## config.mk

```make
export PLATFORM = asap7
export DESIGN_NAME = ika2151_cpubus_responder
export DESIGN_NICKNAME = d
export VERILOG_FILES = /design/src/rtl/ika2151_pkg.sv /design/src/rtl/ika2151_cpubus_sync.sv /design/src/rtl/ika2151_cpubus_responder.sv
export SDC_FILE = /design/constraint.sdc
export NUM_CORES = 1
export LEC_CHECK = 0
export ABC_CLOCK_PERIOD_IN_PS = 220
export BUFFER_PORTS_ARGS = -buffer_cell BUFx2_ASAP7_75t_R
export CAP_MARGIN = 20
export CORE_UTILIZATION = 57
export CORNER = BC
export CTS_BUF_LIST = BUFx8_ASAP7_75t_R
export DETAILED_ROUTE_END_ITERATION = 10
export GPL_ROUTABILITY_DRIVEN = 0
export HOLD_SLACK_MARGIN = 3.0
export PLACE_DENSITY_LB_ADDON = 0.08
export SYNTH_ARGS = -nofsm -noshare
export SYNTH_HDL_FRONTEND = slang
export SYNTH_SLANG_ARGS = --single-unit
export TNS_END_PERCENT = 5
```

## constraint.sdc

```tcl
# times in ps, capacitances in fF
create_clock -name i_EMUCLK -period 220 [get_ports i_EMUCLK]
set_input_delay 33 -clock i_EMUCLK [delete_from_list [all_inputs] [get_ports i_EMUCLK]]
set_output_delay 33 -clock i_EMUCLK [all_outputs]
set_load 5 [all_outputs]
```

## src/rtl/ika2151_pkg.sv

```systemverilog
// Shared types and constants for the IKA2151 CPU bus responder.
package ika2151_pkg;

    typedef enum logic [1:0] {IDLE, WRITE, COMMIT, READ} busif_state_t;

    localparam int unsigned STAT_BUSY_BIT   = 7;
    localparam int unsigned STAT_TMRB_BIT   = 1;
    localparam int unsigned STAT_TMRA_BIT   = 0;
    localparam int unsigned BUSY_CYCLES_DEF = 64;
    localparam int unsigned BUSY_CNT_W      = $clog2(BUSY_CYCLES_DEF + 1);

    function automatic int unsigned busy_cnt_w(input int unsigned cycles);
        return $clog2(cycles + 1);
    endfunction

    function automatic logic [7:0] status_byte(input logic busy, input logic tmrb, input logic tmra);
        logic [7:0] s;
        s                = 8'h00;
        s[STAT_BUSY_BIT] = busy;
        s[STAT_TMRB_BIT] = tmrb;
        s[STAT_TMRA_BIT] = tmra;
        return s;
    endfunction

endpackage

```

## src/rtl/ika2151_cpubus_sync.sv

```systemverilog
// Multi-stage synchronizer for the asynchronous CPU bus controls.
// Control strobes reset to the idle (high) level, A0 resets low.
module ika2151_cpubus_sync #(
    parameter int unsigned SYNC_STAGES = 2
) (
    input  logic i_EMUCLK,
    input  logic i_RST,
    input  logic i_CS_n,
    input  logic i_WR_n,
    input  logic i_RD_n,
    input  logic i_A0,
    output logic cs_n_s,
    output logic wr_n_s,
    output logic rd_n_s,
    output logic a0_s
);

    localparam logic [3:0] RST_VAL = 4'b1110;

    logic [SYNC_STAGES-1:0][3:0] pipe;

    always_ff @(posedge i_EMUCLK or posedge i_RST) begin
        if (i_RST) begin
            pipe <= {SYNC_STAGES{RST_VAL}};
        end else begin
            pipe <= {pipe[SYNC_STAGES-2:0], {i_CS_n, i_WR_n, i_RD_n, i_A0}};
        end
    end

    assign {cs_n_s, wr_n_s, rd_n_s, a0_s} = pipe[SYNC_STAGES-1];

endmodule

```

## src/rtl/ika2151_cpubus_responder.sv

```systemverilog
// YM2151 CPU bus responder: host writes -> register strobes, status reads.
// Optional busy counter enabled by defining IKA2151_BUSY_FLAG_EN.
module ika2151_cpubus_responder
    import ika2151_pkg::*;
#(
    parameter int unsigned BUSY_CYCLES = BUSY_CYCLES_DEF,
    parameter int unsigned SYNC_STAGES = 2
) (
    input  logic       i_EMUCLK,
    input  logic       i_RST,
    input  logic       i_phiM_PCEN_n,
    input  logic       i_CS_n,
    input  logic       i_WR_n,
    input  logic       i_RD_n,
    input  logic       i_A0,
    input  logic [7:0] i_D,
    input  logic       i_TIMERA_FLAG,
    input  logic       i_TIMERB_FLAG,
    output logic [7:0] o_D,
    output logic       o_CTRL_OE_n,
    output logic       o_REG_WR,
    output logic [7:0] o_REG_ADDR,
    output logic [7:0] o_REG_DATA,
    output logic       o_BUSY
);

    logic cs_n_s, wr_n_s, rd_n_s, a0_s;
    logic wr_act, rd_act, busy_load;
    logic [7:0] status;

    busif_state_t state;
    logic [7:0]   addr_lat;
    logic [7:0]   d_smp;
    logic         a0_smp;

    ika2151_cpubus_sync #(.SYNC_STAGES(SYNC_STAGES)) u_sync (
        .i_EMUCLK (i_EMUCLK),
        .i_RST    (i_RST),
        .i_CS_n   (i_CS_n),
        .i_WR_n   (i_WR_n),
        .i_RD_n   (i_RD_n),
        .i_A0     (i_A0),
        .cs_n_s   (cs_n_s),
        .wr_n_s   (wr_n_s),
        .rd_n_s   (rd_n_s),
        .a0_s     (a0_s)
    );

    // Write takes priority when RD and WR are both asserted.
    assign wr_act    = ~cs_n_s & ~wr_n_s;
    assign rd_act    = ~cs_n_s & ~rd_n_s & ~wr_act;
    assign busy_load = (state == WRITE) && !wr_act && a0_smp;
    assign status    = status_byte(o_BUSY, i_TIMERB_FLAG, i_TIMERA_FLAG);

    always_ff @(posedge i_EMUCLK or posedge i_RST) begin
        if (i_RST) begin
            state       <= IDLE;
            addr_lat    <= 8'h00;
            d_smp       <= 8'h00;
            a0_smp      <= 1'b0;
            o_REG_WR    <= 1'b0;
            o_REG_ADDR  <= 8'h00;
            o_REG_DATA  <= 8'h00;
            o_D         <= 8'h00;
            o_CTRL_OE_n <= 1'b1;
        end else begin
            o_REG_WR <= 1'b0;
            case (state)
                IDLE: begin
                    if (wr_act) begin
                        state  <= WRITE;
                        d_smp  <= i_D;
                        a0_smp <= a0_s;
                    end else if (rd_act) begin
                        state       <= READ;
                        o_CTRL_OE_n <= 1'b0;
                        o_D         <= status;
                    end
                end
                WRITE: begin
                    if (wr_act) begin
                        d_smp  <= i_D;
                        a0_smp <= a0_s;
                    end else begin
                        // Strobe is raised on entry so it is visible for the COMMIT cycle.
                        state <= COMMIT;
                        if (a0_smp) begin
                            o_REG_WR   <= 1'b1;
                            o_REG_ADDR <= addr_lat;
                            o_REG_DATA <= d_smp;
                        end else begin
                            addr_lat <= d_smp;
                        end
                    end
                end
                COMMIT: state <= IDLE;
                READ: begin
                    if (rd_act) begin
                        o_CTRL_OE_n <= 1'b0;
                        o_D         <= status;
                    end else begin
                        state       <= IDLE;
                        o_CTRL_OE_n <= 1'b1;
                        o_D         <= 8'h00;
                    end
                end
                default: state <= IDLE;
            endcase
        end
    end

`ifdef IKA2151_BUSY_FLAG_EN
    localparam int unsigned CNT_W = busy_cnt_w(BUSY_CYCLES);

    logic [CNT_W-1:0] busy_cnt;

    // Reload beats decrement; the flag tracks the next count value.
    always_ff @(posedge i_EMUCLK or posedge i_RST) begin
        if (i_RST) begin
            busy_cnt <= '0;
            o_BUSY   <= 1'b0;
        end else if (busy_load) begin
            busy_cnt <= CNT_W'(BUSY_CYCLES);
            o_BUSY   <= (BUSY_CYCLES != 0);
        end else if (!i_phiM_PCEN_n && busy_cnt != '0) begin
            busy_cnt <= busy_cnt - CNT_W'(1);
            o_BUSY   <= (busy_cnt != CNT_W'(1));
        end
    end
`else
    logic busy_unused;
    assign busy_unused = i_phiM_PCEN_n ^ busy_load ^ (BUSY_CYCLES == 0);
    assign o_BUSY      = 1'b0;
`endif

endmodule

```

==> results of run 1 <==
placed cells by master (no fill, tap or decap), drive strengths merged, types with 5 or more instances in the layout:
cell / count
TIELO: 7
NAND2: 11
DFFASRHQN: 47
AND2: 26
BUF: 50
INV: 33
AND3: 5
OA21: 9
TIEHI: 47
AOI21: 25
worst register-to-register path, stage delays in order (launching register included):
cell and delay [ps]:
DFFASRHQNx1 55, AND2x4 23, OR4x2 47, BUFx3 25, AND2x2 17, AOI21x1 9
cell type report:
type | instances | area, µm² | area share [%]
clock buffers | 5 | 0.875 | 2.35
clock inverters | 3 | 0.233 | 0.627
inverters | 30 | 1.37 | 3.68
multi-input cells | 90 | 9.59 | 25.8
flip-flops and latches | 47 | 17.8 | 47.9
well taps | 52 | 1.52 | 4.08
tie cells | 54 | 2.36 | 6.35
repair buffers | 45 | 3.43 | 9.21
repair_timing:
| item | CTS | global route |
|---|---|---|
| hold endpoints to repair | 4 | 0 |
| hold buffers | 4 | 0 |
| resized for setup | 0 | 0 |
state kept, by name, summed over array words and instances, names as in the netlist, 2 cells and up:
signal and count:
o_D 2, state 2, addr_lat 8, d_smp 8, o_REG_ADDR 8, u_sync.pipe 4, o_REG_DATA 8
power by group through the flow:
stage          registers [mW]  logic, mW  clock network [mW]
3_5_place_dp            0.537      0.463                   0
5_1_grt                 0.535      0.483               0.231
4_1_cts                 0.530      0.466               0.224
2_1_floorplan           0.529      0.381                   0
3_3_place_gp            0.535      0.460                   0
6_report                0.529      0.462               0.221
stage by stage:
| stage | hold WS [ps] | setup slack (ps) | cells | utilization, % | area (µm²) |
|---|---|---|---|---|---|
| final | 5.60 | 30.7 | 326 | 73.2 | 37.2 |
| after detailed placement | 31.6 | 33.2 | 314 | 70.5 | 35.8 |
| after global placement | 31.0 | 35.3 | 314 | 70.5 | 35.8 |
| after CTS | 5.62 | 31.0 | 326 | 73.2 | 37.2 |
| after global routing | 4.09 | 25.1 | 326 | 73.2 | 37.2 |
| after floorplan | 23.0 | 47.8 | 234 | - | 32.4 |
metal layers:
layer	global-route usage (%)	vias up	routed length (µm)
M3	13.6	91	222
M2	14.6	931	160
M1	-	684	-
M6	0	0	0
M7	0	-	0
M5	2.56	0	20
M4	2.97	27	35
cell families after synthesis:
kind of cell             count (synthesis)  synth area share [%]
other                                    2                 0.290
adder cells (fa/ha/maj)                  1                 0.435
AO/OA/AOI/OAI                           38                  14.3
AND/OR/NAND/NOR                         51                  17.1
buffers and inverters                   43                  8.80
flip-flops                              47                  59.1
how the worst max path moves through the flow:
stage	start	end	slack, ps	depth (start not counted)
global route	u_sync.wr_n_s	o_REG_DATA[7]	25	5
floorplan	u_sync.wr_n_s	o_REG_DATA[0]	48	5
detailed placement	u_sync.wr_n_s	o_REG_DATA[6]	33	5
finish	u_sync.wr_n_s	o_REG_DATA[7]	31	5
CTS	u_sync.wr_n_s	o_REG_DATA[7]	31	5
global placement	u_sync.wr_n_s	o_REG_DATA[6]	35	5
==> impl_metrics.yaml, run 1 <==
outcome:
  status: "completed"
critical_path:
  cp_num_buf_inv: 1
  cp.required_ps: 243
  slowest_delay_ps: 55
  path_cells: "AND2x4 > OR4x2 > BUFx3 > AND2x2 > AOI21x1"
  critPathMaxFanout: 8
  arrival_ps: 212
  crit_type: "register to register"
  regToRegStartpoint: "u_sync.wr_n_s"
  worst-r2r-cell-count: 5
  crit_slowest_cell: "DFFASRHQNx1"
  start_kind: "register"
  crit_family: "simple AND/OR/NAND/NOR gates"
  regToRegSetupSlack_ps: 31
  end_kind: "register"
  r2r-end: "o_REG_DATA[7]"
drt:
  drcViolationCount: 0
  routed_wl_um: 438
  num_vias: 1733
  drtPass1Iterations: 4
  drtIter0Drc: 23
  final_antenna_net_count: 0
  wire_per_inst_um: 1.34
  viasPerCell: 5.32
pwr:
  p_switching_mw: 0.433
  p_leak_nw: 18.3
  p_int_mw: 0.779
  combPwrFrac_pct: 38.1
  power_density_mw_per_mm2: 32600
  p_seq_share_pct: 43.6
  p_clk_share_pct: 18.2
  p_total_mw: 1.21
  vdd_ir_drop_max_v: 0.00716
  switching_share_pct: 35.7
yosys:
  synthMostInstantiatedCell: "DFFASRHQNx1"
  synth_common_cells: "DFFASRHQNx1 (47), INVx1 (28), AOI21x1 (25)"
  synthArstFlopShare_pct: 100
  avgSynthCellArea_um2: 0.166
  synth.distinct_cells: 22
  synth_top_area_cell: "DFFASRHQNx1"
  synth-seq-cells: 47
  yosys_warnings: 1
  seq_area_frac_synth_pct: 59.1
  synth_top_cell_area_share_pct: 59.1
  synth_cells: 182
  synthTopCellsByArea: "DFFASRHQNx1 (59%), AOI21x1 (9.7%), AND2x4 (5.3%), AND2x2 (4.4%), INVx1 (4.1%)"
  syn-cell-area_um2: 30.2
  synth-main-ff-cell: "DFFASRHQNx1"
timing:
  worst_slew_pin_slew_ps: 122
  slew_headroom_pct: 62.0
  period_share_pct: 86.1
  finClkSkew_ps: 1.84
  tns_ps: 0
  fin_crit_ps: 189
  rsz0062_at_grt: "false"
  setup_violations: 0
  hold_viol_final: 0
  fmax_mhz: 5280
  final_max_slew_viol_count: 0
cts:
  clk_pin_slew_worst_paths_ps: 14
  htree_num_levels: 2
  cts_root_buf: "BUFx8"
  postCtsSetupRepairBufs: 0
  ctsLongestPathBuffers: 2
  insertion_delay_ps: 37
  cts_num_sinks: 47
  cts-buffers-inserted: 5
  cts_tree: "done"
global_routing:
  grt_first_pass_wirelength_um: 751
  grt.total_usage_pct: 6.85
  grt_pass1_vias: 1667
  grt_max_degree: 24
  grt.overflow.total: 0
floorplanning:
  initial_utilization_pct: 59.4
  core_area_um2: 50.8
  rows: 26
  die_area_um2: 86.0
  ioPinCount: 44
  die_y_um: 9.27
  fp.dieW_um: 9.27
placement:
  numPortBuffers: 35
  dpl.hpwl_um: 328
cells_and_area:
  final.fill_count: 284
  antenna_cells: 0
  drive_gt1_share_pct: 34.3
  fin_nets: 290
  area_growth_pct: 23.4
min_path:
  hold_start: "i_A0"
  min_path_cells: 2
  min_to: "u_sync.pipe[0]"
  hold_path.class: "input port to register"
run:
  drv_cap: 0
No activity file was read; power rests on OpenSTA's default activity.
==> run 2: changes to the inputs <==
==> constraint.sdc (replaced) <==
# times in ps, capacitances in fF
create_clock -name i_EMUCLK -period 220 [get_ports i_EMUCLK]
set_input_delay 11 -clock i_EMUCLK [delete_from_list [all_inputs] [get_ports i_EMUCLK]]
set_output_delay 11 -clock i_EMUCLK [all_outputs]
set_load 5 [all_outputs]
==> run 2 against run 1 <==
Sequential share of layout area down 2.3 points. Total power fell by 0.33%. Fmax rose by 0.93%. Critical endpoint is now o_REG_DATA[4]. First-iteration DRC count rose by 100%. Final cell count grew 8.0%. Register-to-register slack improved by 2 ps. Clock skew is 0.26 ps higher. Sequential power about the same. Core utilization grew 3.6 points. Clock-buffer cell count stayed put. Flip-flop and latch count did not move. Critical path depth unchanged.
==> impl_metrics.yaml, run 2 (synthesis results as in run 1) <==
timing:
  holdWs_ps: 7.81
  setup_violations: 0
  fin_crit_ps: 188
  final_max_slew_viol_count: 0
  tns_ps: 0
  hold_viol_final: 0
  rsz0062_at_grt: "false"
  fmax_mhz: 5330
  worst_slew_pin_slew_ps: 122
  slew_headroom_pct: 61.7
  finClkSkew_ps: 2.10
  post-route-worst-setup-slack_ps: 32.4
  period_share_pct: 85.3
outcome:
  status: "completed"
critical_path:
  cp.required_ps: 242
  crit_type: "register to register"
  start_kind: "register"
  critPathMaxFanout: 8
  regToRegSetupSlack_ps: 32
  arrival_ps: 209
  end_kind: "register"
cells_and_area:
  final.fill_count: 265
  mostFrequentLayoutCell: "BUFx2"
  antenna_cells: 0
  seqCellArea_um2: 17.8
  fin_nets: 317
  stdcell_count: 352
  drive_gt1_share_pct: 39.7
  multiInputGateArea_um2: 9.59
  area_growth_pct: 29.5
  final_cell_mix: "BUFx2 (66), DFFASRHQNx1 (47), TIEHIx1 (47), INVx1 (29), AOI21x1 (25)"
cts:
  insertion_delay_ps: 37
  cts_num_sinks: 47
  cts-buffers-inserted: 5
  cts_root_buf: "BUFx8"
  clk_pin_slew_worst_paths_ps: 13
  cts_tree: "done"
  ctsLongestPathBuffers: 2
  htree_num_levels: 2
drt:
  num_vias: 1851
  wire_per_inst_um: 1.27
  drtPass1Iterations: 4
  routed_wl_um: 448
  drcViolationCount: 0
  viasPerCell: 5.26
  final_antenna_net_count: 0
  drtIter0Drc: 47
global_routing:
  grt.total_usage_pct: 6.78
  grt_max_degree: 26
  grt.overflow.total: 0
  grt_first_pass_wirelength_um: 747
  grt_pass1_vias: 1699
floorplanning:
  die_area_um2: 86.0
  initial_utilization_pct: 59.4
  ioPinCount: 44
  die_y_um: 9.27
  rows: 26
  fp.dieW_um: 9.27
  core_area_um2: 50.8
placement:
  placed_cells: 314
  numPortBuffers: 35
  pre_cts_slack_ps: 33.7
  dpl.hpwl_um: 320
pwr:
  power_density_mw_per_mm2: 30900
  p_leak_nw: 19.3
  vdd_ir_drop_max_v: 0.00621
run:
  drv_cap: 0
min_path:
  hold_path.class: "input port to asynchronous set/reset pin"
==> run 2: per-layer routing <==
layer	vias to the layer above	track usage (%)	wire length (µm)
M7	-	0	0
M6	0	0	0
M5	0	3.06	22
M4	30	2.46	38
M3	105	13.6	232
M2	979	14.2	154
M1	737	-	-
==> run 2: area by class of cell <==
type / instances / area share (%)
clock buffer: 5 / 2.24
clock inverter: 2 / 0.299
timing repair buffer: 72 / 13.8
inverter: 30 / 3.51
sequential: 47 / 45.6
multi-input combinational: 90 / 24.6
tap: 52 / 3.88
tie: 54 / 6.05
==> run 2: worst max-delay path, cell delays in order, from the launching register on <==
cell and delay, ps:
DFFASRHQNx1 54, AND2x4 23, OR4x2 47, BUFx3 24
AND2x2 16, AOI21x1 8
==> run 2: through the flow <==
stage	util (%)	cell area, µm²	total power, mW
4_1_cts	76.9	39.0	1.21
6_report	76.9	39.0	1.21
5_1_grt	76.9	39.0	1.24
3_5_place_dp	70.5	35.8	1.00
3_3_place_gp	70.5	35.8	0.995
2_1_floorplan	-	32.4	0.910
==> run 2: path summary, 6_finish.rpt <==
kind | startpoint | to | cells past startpoint
setup / recovery | u_sync.wr_n_s | o_REG_DATA[4] | 5
setup reg to reg | u_sync.wr_n_s | o_REG_DATA[4] | 5
hold reg to reg | u_sync.pipe[1] | u_sync.rd_n_s | 1
max in group asynchronous | i_RST | u_sync.rd_n_s | 5
min in group i_EMUCLK | i_A0 | u_sync.pipe[0] | 4
hold / removal | i_RST | u_sync.pipe[3] | 5
==> run 2: power by group <==
part           leakage, nW  switching (mW)  internal [mW]
clock                0.826           0.100          0.107
combinational         12.8           0.247          0.225
sequential            5.72          0.0773          0.452
total                 19.3           0.425          0.784
==> run 2: repair_timing <==
item / in CTS / in global routing
endpoints found under the setup margin: 0 / 0
endpoints found under the hold margin: 16 / 0
resized for setup: 0 / 0
setup buffers: 0 / 0
hold buffers: 31 / 0
